## src/rtl/handshake_pkg.sv

```systemverilog
// Shared definitions for the byte-stream width converters: byte width and
// helpers for building keep masks and writing a byte into a word lane.
package handshake_pkg;

    localparam int BYTE_W    = 8;
    localparam int MAX_LANES = 16;
    localparam int MAX_W     = BYTE_W * MAX_LANES;

    // Contiguous keep mask with lanes 0..n set.
    function automatic logic [MAX_LANES-1:0] keep_mask(input int n);
        logic [MAX_LANES-1:0] m;
        m = '0;
        for (int i = 0; i < MAX_LANES; i++) begin
            if (i <= n) begin
                m[i] = 1'b1;
            end
        end
        return m;
    endfunction

    // Return word with lane 'lane' replaced by byte b; other lanes untouched.
    function automatic logic [MAX_W-1:0] lane_write(input logic [MAX_W-1:0] word,
                                                    input int lane,
                                                    input logic [BYTE_W-1:0] b);
        logic [MAX_W-1:0] w;
        w = word;
        for (int i = 0; i < MAX_LANES; i++) begin
            if (i == lane) begin
                w[i*BYTE_W +: BYTE_W] = b;
            end
        end
        return w;
    endfunction

endpackage

```

## src/rtl/word_slot.sv

```systemverilog
// One word-wide holding register (data, keep, last, valid). Load takes the
// inputs wholesale, clear empties the slot, drain only drops valid so the
// data stays put.
module word_slot
    import handshake_pkg::*;
#(
    parameter int LANES = 4
) (
    input  logic                      clk,
    input  logic                      rst_n,
    input  logic                      load_i,
    input  logic                      clear_i,
    input  logic                      drain_i,
    input  logic [BYTE_W*LANES-1:0]   data_i,
    input  logic [LANES-1:0]          keep_i,
    input  logic                      last_i,
    input  logic                      valid_i,
    output logic [BYTE_W*LANES-1:0]   data_o,
    output logic [LANES-1:0]          keep_o,
    output logic                      last_o,
    output logic                      valid_o
);

    logic [BYTE_W*LANES-1:0] data_q;
    logic [LANES-1:0]        keep_q;
    logic                    last_q;
    logic                    valid_q;

    // Slot register: load has priority over clear, clear over drain.
    always_ff @(posedge clk or negedge rst_n) begin
        if (!rst_n) begin
            data_q  <= '0;
            keep_q  <= '0;
            last_q  <= 1'b0;
            valid_q <= 1'b0;
        end else if (load_i) begin
            data_q  <= data_i;
            keep_q  <= keep_i;
            last_q  <= last_i;
            valid_q <= valid_i;
        end else if (clear_i) begin
            data_q  <= '0;
            keep_q  <= '0;
            last_q  <= 1'b0;
            valid_q <= 1'b0;
        end else if (drain_i) begin
            valid_q <= 1'b0;
        end
    end

    assign data_o  = data_q;
    assign keep_o  = keep_q;
    assign last_o  = last_q;
    assign valid_o = valid_q;

endmodule

```

## src/rtl/byte_packer.sv

```systemverilog
// Packs a valid/ready byte stream into BYTES-wide little-endian words with a
// keep mask and last flag. An assembly slot collects bytes and can hold one
// finished word while the output slot is stalled; the output slot drives
// the downstream port directly.
module byte_packer
    import handshake_pkg::*;
#(
    parameter int BYTES = 4
) (
    input  logic                    clk,
    input  logic                    rst_n,
    input  logic [BYTE_W-1:0]       up_data,
    input  logic                    up_valid,
    input  logic                    up_last,
    output logic                    up_ready,
    output logic [BYTE_W*BYTES-1:0] down_data,
    output logic [BYTES-1:0]        down_keep,
    output logic                    down_last,
    output logic                    down_valid,
    input  logic                    down_ready
);

    localparam int CNT_W = (BYTES > 1) ? $clog2(BYTES) : 1;
    localparam int DW    = BYTE_W * BYTES;

    logic [CNT_W-1:0] cnt_q, cnt_d;

    logic [DW-1:0]    asmData;
    logic [BYTES-1:0] asmKeep;
    logic             asmLast;
    logic             asmFull;

    logic             outValid;

    logic             accept;
    logic             wordDone;
    logic             outFree;
    logic [DW-1:0]    doneData;
    logic [BYTES-1:0] doneKeep;

    logic             asmLoad, asmClear, asmValidIn, asmLastIn;
    logic             outLoad, outDrain;
    logic [DW-1:0]    outDataIn;
    logic [BYTES-1:0] outKeepIn;
    logic             outLastIn;

    assign up_ready = ~asmFull;
    assign accept   = up_valid & up_ready;
    assign wordDone = accept & ((cnt_q == CNT_W'(BYTES-1)) | up_last);
    assign outFree  = ~outValid | down_ready;

    // The assembly word with the incoming byte already placed in lane cnt.
    assign doneData = DW'(lane_write(MAX_W'(asmData), int'(cnt_q), up_data));
    assign doneKeep = BYTES'(keep_mask(int'(cnt_q)));

    // Lane counter: advances per accepted byte, restarts when a word closes.
    always_ff @(posedge clk or negedge rst_n) begin
        if (!rst_n) begin
            cnt_q <= '0;
        end else begin
            cnt_q <= cnt_d;
        end
    end

    // Next lane for the following byte.
    always_comb begin
        cnt_d = cnt_q;
        if (wordDone) begin
            cnt_d = '0;
        end else if (accept) begin
            cnt_d = cnt_q + 1'b1;
        end
    end

    // Assembly slot control: accumulate lanes, park a finished word when the
    // output is stalled, and empty once its contents move downstream.
    always_comb begin
        asmLoad    = 1'b0;
        asmClear   = 1'b0;
        asmValidIn = 1'b0;
        asmLastIn  = 1'b0;
        if (asmFull && outFree) begin
            asmClear = 1'b1;
        end else if (wordDone && outFree) begin
            asmClear = 1'b1;
        end else if (wordDone) begin
            asmLoad    = 1'b1;
            asmValidIn = 1'b1;
            asmLastIn  = up_last;
        end else if (accept) begin
            asmLoad = 1'b1;
        end
    end

    // Output slot control: take a parked word first, otherwise the word that
    // closes this cycle; a plain handshake just drops valid.
    always_comb begin
        outLoad   = 1'b0;
        outDataIn = doneData;
        outKeepIn = doneKeep;
        outLastIn = up_last;
        if (asmFull && outFree) begin
            outLoad   = 1'b1;
            outDataIn = asmData;
            outKeepIn = asmKeep;
            outLastIn = asmLast;
        end else if (wordDone && outFree) begin
            outLoad = 1'b1;
        end
        outDrain = outValid & down_ready;
    end

    word_slot #(.LANES(BYTES)) u_asm (
        .clk     (clk),
        .rst_n   (rst_n),
        .load_i  (asmLoad),
        .clear_i (asmClear),
        .drain_i (1'b0),
        .data_i  (doneData),
        .keep_i  (doneKeep),
        .last_i  (asmLastIn),
        .valid_i (asmValidIn),
        .data_o  (asmData),
        .keep_o  (asmKeep),
        .last_o  (asmLast),
        .valid_o (asmFull)
    );

    word_slot #(.LANES(BYTES)) u_out (
        .clk     (clk),
        .rst_n   (rst_n),
        .load_i  (outLoad),
        .clear_i (1'b0),
        .drain_i (outDrain),
        .data_i  (outDataIn),
        .keep_i  (outKeepIn),
        .last_i  (outLastIn),
        .valid_i (1'b1),
        .data_o  (down_data),
        .keep_o  (down_keep),
        .last_o  (down_last),
        .valid_o (outValid)
    );

    assign down_valid = outValid;

endmodule

```

## config.mk

```make
export PLATFORM = asap7
export DESIGN_NAME = byte_packer
export DESIGN_NICKNAME = d
export VERILOG_FILES = /design/src/rtl/handshake_pkg.sv /design/src/rtl/word_slot.sv /design/src/rtl/byte_packer.sv
export SDC_FILE = /design/constraint.sdc
export NUM_CORES = 1
export LEC_CHECK = 0
export BUFFER_PORTS_ARGS = -buffer_cell BUFx4_ASAP7_75t_R
export CAP_MARGIN = 10
export CORE_ASPECT_RATIO = 1.2
export CORE_MARGIN = 1
export CORE_UTILIZATION = 40
export CORNER = TC
export CTS_CLUSTER_DIAMETER = 15
export DETAILED_ROUTE_END_ITERATION = 6
export GPL_ROUTABILITY_DRIVEN = 0
export PLACE_DENSITY = 0.69
export SLEW_MARGIN = 30
export SYNTH_ARGS = -nofsm -noshare
export SYNTH_HDL_FRONTEND = slang
export SYNTH_SLANG_ARGS = --single-unit
```

## constraint.sdc

```tcl
# times in ps, capacitances in fF
create_clock -name clk -period 280 [get_ports clk]
set_input_delay 42 -clock clk [delete_from_list [all_inputs] [get_ports clk]]
set_output_delay 42 -clock clk [all_outputs]
set_load 10 [all_outputs]
```

* Word level (Yosys, flattened, before mapping) *
Index checks and enable logic that the tools add are counted.

word-level totals
  output and inout port bits = 39
  input port bits = 13
  flip-flop bits (word level) = 78
  word-level logic and storage cells = 63

operators by class
  bitwise operators = 7
  magnitude comparators = 3
  reductions and logical operators = 6
  equality and inequality tests = 4
  mux-type cells = 33
  $add $sub $neg = 1

operators by type and width
  kind                                                                              number
  32-bit 2-to-1 mux                                                                 3
  8-bit 2-to-1 mux                                                                  4
  1-bit 2-to-1 mux                                                                  21
  4-bit 2-to-1 mux                                                                  3
  2-bit nonzero test                                                                3
  2-bit == test (first input constant)                                              2
  2-bit less-or-equal comparator (first input constant)                             2
  2-bit 2-to-1 mux                                                                  2
  1-bit bitwise AND                                                                 3
  2-bit by 1-bit adder with 2-bit output (second input constant)                    1
  1-bit by 2-bit == test with 1-bit output (first input constant)                   1
  2-bit == test (second input constant)                                             1
  1-bit by 2-bit less-or-equal comparator with 1-bit output (first input constant)  1
  1-bit logical AND                                                                 2
  2-bit logical NOT                                                                 1
  1-bit inverter                                                                    2
  1-bit bitwise OR                                                                  2

* Logic depth before layout (Yosys ltp) *
Gate-level depths: netlist of run 1.

  depth in word-level cells = 8
  depth in mapped cells = 7
  mapped depth without buffers = 4

* Cells and area by module *
From an unflattened synthesis of run 1, not the netlist that was laid out.

second synthesis, totals
  cell total of the unflattened synthesis = 555
  area total of the unflattened synthesis = 77.187 um^2

by module, submodules not included
  module       area an instance (um^2)  cells an instance  seq. area each (um^2)  times used
  word_slot    27.381                   167                14.405                 2
  byte_packer  22.424                   221                0.758                  1

* Worst setup path before layout of run 1 *
OpenSTA, ideal clock, no wires.

  kind = register -> register
  start point = register u_asm.valid_q (netlist: u_asm.valid_o)
  end point = register u_out.data_q[25] (netlist: u_out.data_o[25])
  path buffers = 2
  library setup time = 18.9 ps
  data required time = 261.1 ps
  cell stages (with the launch flop) = 7
  clock period less this slack = 327.6 ps
  setup slack = -47.6 ps
  arrival time = 308.8 ps
  cell sequence = DFFASRHQNx1 INVx1 AND2x2 BUFx2 BUFx3 OAI22x1 OA21x2

between the ends
  word-level cells in the longest chain between the ends = 6
  elaborated cells between the ends (all ways) = 8
  classes of those cells = mux (3); bitwise (3); reduce/logical (2)

ends and longest elaborated chain
  element                 RTL line            text
  from (decl)             word_slot.sv:27     logic valid_q;
  from (signal assigned)  word_slot.sv:40     valid_q <= valid_i;
  1-bit inverter          byte_packer.sv:47   assign up_ready = ~asmFull;
  1-bit bitwise AND       byte_packer.sv:48   assign accept = up_valid & up_ready;
  1-bit bitwise AND       byte_packer.sv:49   assign wordDone = accept & ((cnt_q == CNT_W'(BYTES-1)) | up_last);
  1-bit logical AND       byte_packer.sv:107  end else if (wordDone && outFree) begin
  1-bit 2-to-1 mux        byte_packer.sv:107
  1-bit 2-to-1 mux        byte_packer.sv:102  if (asmFull && outFree) begin
  to (signal assigned)    word_slot.sv:37     data_q <= data_i;
  to (decl)               word_slot.sv:24     logic [BYTE_W*LANES-1:0] data_q;

Parallel ways exist; a longest one is shown, timed or not.
A chain may end at the register's enable or synchronous reset.

* Final worst setup path of run 1 *
  start point = register u_out.valid_q (netlist: u_out.valid_o)
  end point = register u_out.data_q[10] (netlist: u_out.data_o[10])

between the ends
  word-level cells in the longest chain between the ends = 5
  elaborated cells between the ends (all ways) = 7
  classes of those cells = mux (3); bitwise (2); reduce/logical (2)

ends and longest elaborated chain
  element                 RTL line            text
  from (decl)             word_slot.sv:27
  from (signal assigned)  word_slot.sv:40
  1-bit inverter (*)      byte_packer.sv:50   assign outFree = ~outValid | down_ready;
  1-bit bitwise OR (*)    byte_packer.sv:50
  1-bit logical AND       byte_packer.sv:107
  1-bit 2-to-1 mux        byte_packer.sv:107
  1-bit 2-to-1 mux        byte_packer.sv:102

Mark *: on every way between the ends. The rest lies on a longest branch, timed or not.

==> metrics, run 1 <==
area delta synth->final=20.7%; sequential share of the synthesized area=50.0%; Total GRT Usage=7.97%; DR pass1 iterations=4; fin. max-slew vios=0; Clock Skew=3.81 ps; fill cell count=760; Async SR Flop Fraction=100%; area of the multi-input gates=23.6 sq um; M4 WL post-DR=126 um; post-synth cell types=27; vias per cell=6.97; Reg clk slew, reported paths=22 ps; setup_tns=0 ps; WP data required=325 ps; Post-CTS Hold Buffers=0; initial drt markers=136; Worst Hold Endpoint=u_asm.last_o; max_slew headroom=39.2%; WL M3=671 um; worst path bufs/invs=1; hold path startpoint=up_last; VDD IR-drop max=6.39 mV; actual slew at the worst max-slew pin=195 ps; Yosys top cell by area=DFFASRHQNx1; Hold Slack=5.44 ps; root buf cell=BUFx4; Yosys warnings=1; I/O Buffers=51; wire per inst=2.01 um; status=completed; top cells by area, synth=DFFASRHQNx1 (50%), AO32x1 (7.3%), INVx1 (5.8%), OA21x2 (4.7%), OR3x1 (4.1%); die area=201 sq um; Clock Latency Late Sink=63 ps; biggest cell delay along the critical path=77 ps; post-DP HPWL=878 um; Primary FF master, synth=DFFASRHQNx1; total CTS buffers=9; Die H=15.3 um; DRC=0; Max clock buf depth=2; Reg2Reg Depth=5; n_diodes=0; number of global-route vias before repair=4034; first-pass GRT wire length=2010 um; DRT antenna net count=0; final hold violations=0; grt ovf=0; Yosys reg bits=78; post-CTS setup buffers=0; vias=4404; CTS H-tree lvls=3; WS Path Type=reg -> reg; # IOs=52; CP delay by family, top=flip-flops; width of the die=13.1 um; RSZ-0062 raised after global routing=no; max capacitance violation total=0; cells after synthesis=409; WHS Path Cells=2; Finished Layout Cells=632; Worst setup SP type=register; CP Cell Sequence=OR2x2, NAND2x2, BUFx3, AO22x1, OA21x2; Final Setup Violations=0; Placeable Area=146 sq um; clk sinks=78; Nets=544; DRT Wirelength=1270 um; pin count of the biggest net entering global routing=79; area fraction of the dominant cell type after synthesis=50.0%; Worst EP arrival=309 ps; final worst path period share=94.4%; Syn Area/Cell=0.144 sq um; r2r endpoint=u_out.data_o[10]; fin util=48.9%; Reg area=29.6 sq um; Cell Pwr Density=16500 nW/um^2; design area=71.3 sq um; Worst Setup End Kind=register; Starting Density=40.5%; placed cells=618; num rows=49; RR Startpoint=u_out.valid_o; reg2reg setup slack=16 ps; Routed M2 length=426 um; Min-Delay Path Class=in -> reg; Worst path slowest cell=DFFASRHQNx1; fmax=3780 MHz; Placement Cell Area=69.6 sq um; CTS tree=built; synthesized cell area=59.1 sq um; maximum net fanout on the critical path=17; LEAKAGE=46.4 nW; min Tclk post-route=264 ps; proportion of layout cells with a drive suffix above 1=25.8%; Post-CTS Resized=0
state kept, by name, indices dropped and copies added, names as in the netlist:
| name | flops |
|---|---|
| u_asm.data_o | 32 |
| u_out.data_o | 32 |
| u_asm.keep_o | 4 |
| u_out.keep_o | 4 |
| cnt_q | 2 |
| u_asm.last_o | 1 |
| u_asm.valid_o | 1 |
| u_out.last_o | 1 |
| u_out.valid_o | 1 |
layout by cell type (no fill, tap or decap):
master / n
INVx1: 78
DFFASRHQNx1: 78
TIEHIx1: 78
BUFx4: 60
AO32x1: 37
OR3x1: 28
OA21x2: 27
AND3x1: 25
NAND2x1: 18
AO22x1: 16
BUFx3: 14
AOI21x1: 10
AO21x1: 9
OAI22x1: 9
AND2x2: 8
OA22x2: 7
OA211x2: 4
OAI21x1: 3
OR2x2: 3
AOI211x1: 3
NOR2x1: 2
NAND2x2: 2
AND2x4: 2
AO211x2: 2
BUFx2: 2
BUFx10: 2
BUFx6f: 2
OR2x6: 1
INVx2: 1
AND4x1: 1
AOI22x1: 1
BUFx8: 1
stage by stage:
stage / total power [mW] / setup slack [ps]
after floorplan: 0.841 / -11.9
after global placement: 0.969 / 27.9
after detailed placement: 0.974 / 23.6
after CTS: 1.18 / 18.6
after global routing: 1.21 / 8.87
final: 1.18 / 15.7
cells in the mapped netlist, drive strengths merged (2+ instances only):
cell type / instances
AND2: 10
AND3: 25
AO21: 9
AO211: 2
AO22: 16
AO32: 37
AOI21: 10
AOI211: 3
BUF: 33
DFFASRHQN: 78
INV: 79
NAND2: 20
NOR2: 2
OA21: 27
OA211: 4
OA22: 7
OAI21: 3
OAI22: 9
OR2: 4
OR3: 28
routing by layer:
layer  GRT usage (%)  vias to the layer above  part of all wire [%]
M3              16.8                      293                    53
M7                 0                        -                     0
M5              2.71                        0                   3.5
M6                 0                        0                     0
M2              17.5                     2485                    34
M1                 -                     1580                     -
M4              1.81                       46                   9.9
worst max-delay path by stage:
| stage | start | endpoint | slack [ps] | cells after the start |
|---|---|---|---|---|
| final | u_out.valid_o | u_out.data_o[10] | 16 | 5 |
| after global routing | u_out.valid_o | u_out.data_o[10] | 9 | 5 |
| after CTS | u_out.valid_o | u_out.data_o[10] | 19 | 5 |
| after detailed placement | u_out.valid_o | u_out.data_o[10] | 24 | 5 |
| after global placement | u_out.valid_o | u_out.data_o[10] | 28 | 5 |
| after floorplan | u_asm.valid_o | u_asm.data_o[10] | -12 | 5 |
area by class of cell:
type	instances	area share (%)
tap	98	4.01
multi-input combinational	218	33.1
clock buffer	14	2.31
timing repair buffer	67	9.43
sequential	78	41.5
tie	78	4.79
inverter	79	4.87
report_power, final:
group | switching (mW) | total, mW | leakage, nW | internal [mW]
clock | 0.105 | 0.212 | 2.06 | 0.106
sequential | 0.0309 | 0.386 | 12.7 | 0.355
combinational | 0.365 | 0.579 | 31.6 | 0.214
total | 0.501 | 1.18 | 46.4 | 0.676
cell families (layout without fill, tap and decap cells):
kind of cell    Yosys count  after routing  synth area share, %
compound gates          128            128                 26.1
buf+inv                 112            160                 10.2
simple gates             90             90                 13.6
flops                    78             78                 50.0
other cells               1             78               0.0740
Note: power is estimated with default switching activity, not from simulation.
==> inputs of run 2 (changes only) <==
CORE_ASPECT_RATIO = 0.9   (was 1.2)
CTS_BUF_LIST = BUFx8_ASAP7_75t_R   (was not set)
clock period = 330 ps   (was 280 ps; I/O delays follow)
==> run 2 against run 1 <==
Sequential cell count did not move. Hold slack gained 15 ps. First-iteration DRC count rose by 2.9%. Sequential share of layout area rose by 0.56 points. Final cell count down 3.0%. Worst setup slack better by 16 ps. Design area is 1.3% lower. Maximum frequency decreased by 11%. Highest routed layer unchanged. Clock-buffer cell count decreased by 5. Critical endpoint is now u_out.data_o[18]. Clock power is 8% lower.
==> metrics, run 2 (synthesized netlist as in run 1, its figures left out) <==
Nets=538 (-1.1%); pin count of the biggest net entering global routing=79 (unchanged); vias=4318 (-2.0%); number of global-route vias before repair=3885 (-3.7%); initial drt markers=140 (+2.9%); Min-Delay Path Class=in -> async; n_diodes=0 (unchanged); CP delay by family, top=simple AND/OR/NAND/NOR gates; CP Cell Sequence=INVx1, NAND2x1, AND2x2, OA21x2; biggest cell delay along the critical path=83 ps (+7 ps); worst path bufs/invs=1 (unchanged); min Tclk post-route=299 ps (+34.3 ps); DR pass1 iterations=4 (unchanged); fmax=3350 MHz (-11%); M4 WL post-DR=167 um (+33%); LEAKAGE=45.2 nW (-2.6%); vias per cell=7.04 (+1.1%); Max clock buf depth=2 (unchanged); area delta synth->final=19.0%; proportion of layout cells with a drive suffix above 1=24.6% (-1.3 points); total CTS buffers=9 (unchanged); Total GRT Usage=7.76% (-0.21 points); final hold violations=0 (unchanged); status=completed; RSZ-0062 raised after global routing=no; design area=70.3 sq um (-1.3%); first-pass GRT wire length=1930 um (-4.0%); fin. max-slew vios=0 (unchanged); DRT Wirelength=1240 um (-2.0%); actual slew at the worst max-slew pin=207 ps (+12.1 ps); Routed M2 length=440 um (+3.3%); area of the multi-input gates=23.4 sq um (-0.74%); Reg clk slew, reported paths=16 ps (-6 ps); max capacitance violation total=0 (unchanged); Worst setup SP type=register; post-DP HPWL=838 um (-4.6%); Final Setup Violations=0 (unchanged); maximum net fanout on the critical path=28 (+11); Hold Slack=20.0 ps (+14.5 ps); fill cell count=745 (-2.0%); Placement Cell Area=68.4 sq um (-1.8%); fin util=48.7% (-0.24 points); commonest non-fill, non-tap cell in the layout=INVx1; clk sinks=78 (unchanged); DRT antenna net count=0 (unchanged); WL M3=593 um (-12%); Worst Setup End Kind=register; Post-CTS Hold Buffers=0 (unchanged); Post-CTS Resized=0 (unchanged); Placeable Area=145 sq um (-0.84%); Clock Skew=3.54 ps (-0.273 ps); Starting Density=40.9% (+0.34 points); VDD IR-drop max=4.06 mV (-37%); reg2reg setup slack=31 ps (+16 ps); # IOs=52 (unchanged); Worst EP arrival=334 ps (+25 ps); Cell Pwr Density=14300 nW/um^2 (-13%); Clock Latency Late Sink=55 ps (-8 ps); Worst path slowest cell=DFFASRHQNx1; Die H=13.5 um (-12%); setup_tns=0 ps (unchanged); WS Path Type=reg -> reg; num rows=42 (-14%); I/O Buffers=51 (unchanged); grt ovf=0 (unchanged); DRC=0 (unchanged); WP data required=366 ps (+41 ps); CTS tree=built; max_slew headroom=35.4% (-3.8 points); most frequent cells in the layout=INVx1 (80), DFFASRHQNx1 (78), TIEHIx1 (78), BUFx4 (51), AO32x1 (37); die area=200 sq um (about the same); CTS H-tree lvls=3 (unchanged); Reg area=29.6 sq um (unchanged); wire per inst=2.03 um (+1.1%); final worst path period share=90.5% (-3.9 points); root buf cell=BUFx8; width of the die=14.8 um (+13%); post-CTS setup buffers=0 (unchanged)
==> run 2: changes by cell type in the layout (fill, tap and decap cells not counted), sizes merged <==
cell  previous run  this run
BUF             81        70
INV             79        85
==> run 2: where the power goes <==
| group | switching, mW | internal [mW] | leakage (nW) |
|---|---|---|---|
| combinational | 0.306 | 0.178 | 30.0 |
| clock | 0.0970 | 0.0977 | 2.48 |
| sequential | 0.0259 | 0.303 | 12.7 |
| total | 0.429 | 0.578 | 45.2 |
==> run 2: metrics by stage <==
step	cells	worst slack, ps	total power [mW]
CTS	613	37.0	1.01
finish	613	31.4	1.01
floorplan	486	2.38	0.711
global placement	598	47.8	0.815
global route	613	22.5	1.04
detailed placement	598	40.1	0.819
==> run 2: final cells by class <==
cell class / instances / share of cell area (%)
Sequential cell: 78 / 42.0
Multi-Input combinational cell: 218 / 33.3
Timing Repair Buffer: 61 / 8.64
Inverter: 79 / 4.91
Tie cell: 78 / 4.85
Tap cell: 84 / 3.48
Clock buffer: 9 / 2.24
Clock inverter: 6 / 0.518
==> run 2: layer usage <==
layer,part of all wire (%),track usage (%),vias up
M5,3.4,3.02,0
M7,0,0,-
M1,-,-,1569
M3,48,14.7,327
M6,0,0,0
M2,35,17.9,2380
M4,13,2.71,42
==> run 2: worst register-to-register path, delay by kind of cell (launching register included) <==
kind	cells	stage delay (ps)
AND/OR/NAND/NOR	2	109
buffers and inverters	1	40
flip-flops	1	83
AO/OA/AOI/OAI	1	48
==> run 2: path summary, 6_finish.rpt <==
kind | start | endpoint | depth (start not counted)
min | rst_n | u_out.data_o[29] | 1
max in group asynchronous | rst_n | u_asm.data_o[1] | 1
min in group clk | up_last | u_asm.last_o | 2
max reg2reg | u_asm.valid_o | u_out.data_o[18] | 4
max | u_asm.valid_o | u_out.data_o[18] | 4
min reg2reg | u_asm.keep_o[0] | u_out.keep_o[0] | 1
==> inputs of run 3 (changes only) <==
ABC_AREA = 1   (was not set)
CAP_MARGIN = not set   (was 10)
PLACE_DENSITY = 0.68   (was 0.69)
==> run 3 against run 2 <==
First-iteration DRC count down 43%. Die area increased by 21%. Via count increased by 13%. Highest routed layer unchanged. Power rose by 19%. Critical path type unchanged. Sequential share of layout area shrank 7.9 points. Final cell count rose by 28%. Largest cell class is now multi-input combinational cells. Register-to-register slack worse by 15 ps. Clock power rose by 26%. Maximum frequency down 4.8%. Core utilization down 0.82 points.
==> metrics, run 3 <==
status=completed; initial drt markers=80 (-43%); Yosys warnings=1 (unchanged); synthesized cell area=73.7 sq um (+25%); grt ovf=0 (unchanged); Starting Density=40.7% (-0.15 points); first-pass GRT wire length=2370 um (+23%); Reg area=29.6 sq um (unchanged); post-DP HPWL=996 um (+19%); actual slew at the worst max-slew pin=194 ps (-12.5 ps); Worst setup SP type=register; max capacitance violation total=0 (unchanged); CTS H-tree lvls=3 (unchanged); reg2reg setup slack=16 ps (-15 ps); Worst EP arrival=350 ps (+16 ps); LEAKAGE=63.4 nW (+40%); largest family of logic cells by synthesized area=simple AND/OR/NAND/NOR gates; min Tclk post-route=314 ps (+14.9 ps); num rows=47 (+12%); design area=86.6 sq um (+23%); DRT antenna net count=0 (unchanged); Post-CTS Resized=0 (unchanged); RSZ-0062 raised after global routing=no; DR pass1 iterations=3 (-1); I/O Buffers=51 (unchanged); clk sinks=78 (unchanged); r2r endpoint=u_out.data_o[5]; vias per cell=6.24 (-11%); RR Startpoint=cnt_q[0]; fill cell count=937 (+26%); area of the multi-input gates=37.6 sq um (+61%); Critical Path End=u_out.data_o[5]; count leader, synth=NAND2x1; max_slew headroom=39.3% (+3.9 points); Syn Area/Cell=0.132 sq um (-8.4%); # IOs=52 (unchanged); cells after synthesis=557 (+36%); fin util=47.9% (-0.82 points); most frequent cells in the layout=NAND2x1 (152), INVx1 (86), OAI21x1 (78), DFFASRHQNx1 (78), TIEHIx1 (78); DRT Wirelength=1400 um (+12%); Placeable Area=181 sq um (+25%); wire per inst=1.78 um (-12%); Worst Setup End Kind=register; top cells by area, synth=DFFASRHQNx1 (40%), NAND2x1 (18%), OAI21x1 (12%), NAND2x2 (6.1%), INVx1 (5.1%); crit path from=cnt_q[0]; Max clock buf depth=2 (unchanged); sequential share of the synthesized area=40.1% (-9.9 points); fmax=3190 MHz (-4.8%); WS Path Type=reg -> reg; fin. max-slew vios=0 (unchanged); commonest non-fill, non-tap cell in the layout=NAND2x1; area delta synth->final=17.5%; Nets=697 (+30%); Yosys reg bits=78 (unchanged); Min-Delay Path Class=in -> reg; Reg clk slew, reported paths=16 ps (about the same); Clock Latency Late Sink=55 ps (about the same); maximum net fanout on the critical path=17 (-39%); xor/xnor share of the synthesized area=0% (unchanged); vias=4889 (+13%); die area=243 sq um (+21%); final worst path period share=95.0% (+4.5 points); CTS tree=built; post-synth cell types=21 (-22%); top cells by count, synth=NAND2x1 (152), INVx1 (86), DFFASRHQNx1 (78), OAI21x1 (78); number of global-route vias before repair=4831 (+24%); area fraction of the dominant cell type after synthesis=40.1% (-9.9 points); Die H=14.9 um (+10%); setup_tns=0 ps (unchanged); DRC=0 (unchanged); total CTS buffers=9 (unchanged); WP data required=367 ps (about the same); post-CTS setup buffers=0 (unchanged); simple-gate area share of the yosys netlist=32.3% (+19 points); final hold violations=0 (unchanged); proportion of layout cells with a drive suffix above 1=20.8% (-3.8 points); Primary FF master, synth=DFFASRHQNx1; Final Setup Violations=0 (unchanged); Clock Skew=3.75 ps (+0.218 ps); Async SR Flop Fraction=100% (unchanged); Post-CTS Hold Buffers=0 (unchanged); width of the die=16.3 um (+10%); Yosys top cell by area=DFFASRHQNx1; n_diodes=0 (unchanged); root buf cell=BUFx8; Total GRT Usage=7.56% (-0.20 points); adder-cell share of the synthesized area=0% (unchanged); Hold Slack=31.2 ps (+11.2 ps); Cell Pwr Density=13900 nW/um^2 (-3.3%); post-synthesis compound-gate area fraction=18.8% (-7.3 points); Reg2Reg Depth=5 (+1); pin count of the biggest net entering global routing=79 (unchanged); Placement Cell Area=84.0 sq um (+23%); VDD IR-drop max=3.15 mV (-22%)
run 3: final cells by class:
cell class / instances / share of cell area [%]
Multi-Input combinational cell: 364 / 43.5
Sequential cell: 78 / 34.2
Timing Repair Buffer: 66 / 7.80
Tie cell: 78 / 3.94
Clock buffer: 14 / 2.83
Tap cell: 94 / 3.17
Inverter: 87 / 4.46
Clock inverter: 2 / 0.168
run 3: worst min path at each step:
stage | startpoint | end | slack (ps) | cells past startpoint
floorplan | rst_n | cnt_q[0] | 28 | 0
global placement | u_out.keep_o[3] | u_out.keep_o[3] | 57 | 1
detailed placement | u_out.keep_o[1] | u_out.keep_o[1] | 57 | 1
CTS | up_last | u_asm.last_o | 30 | 3
global route | up_last | u_asm.last_o | 28 | 3
finish | up_last | u_asm.last_o | 31 | 3
run 3: routing by layer:
layer | vias up | GRT usage [%] | wire [um]
M1 | 1869 | - | -
M2 | 2758 | 17.7 | 552
M3 | 229 | 14.7 | 694
M4 | 33 | 3.02 | 124
M5 | 0 | 1.48 | 26
M6 | 0 | 0 | 0
M7 | - | 0 | 0
run 3: cell families (layout without fill, tap and decap cells):
logic type / Yosys count / after routing
flip-flops: 78 / 78
AO/OA/AOI/OAI: 120 / 120
AND/OR/NAND/NOR: 244 / 244
other: 1 / 78
buffers and inverters: 114 / 169
run 3: worst max-delay path, stage by stage (launching register included):
cell and delay [ps]:
DFFASRHQNx1 95, NAND2x2 70, NOR2x1 69, OAI21x1 26
NAND2x1 17, NAND2x2 13
run 3: per-stage QoR:
step	power, mW	std cells	worst slack, ps
floorplan	0.845	634	6.60
global placement	0.956	767	28.0
detailed placement	0.962	767	18.5
CTS	1.21	783	17.7
global route	1.24	783	1.53
finish	1.20	783	16.5
run 3: where the power goes:
part	total (mW)	switching (mW)	internal, mW
clock	0.246	0.101	0.145
combinational	0.604	0.408	0.196
sequential	0.349	0.0377	0.311
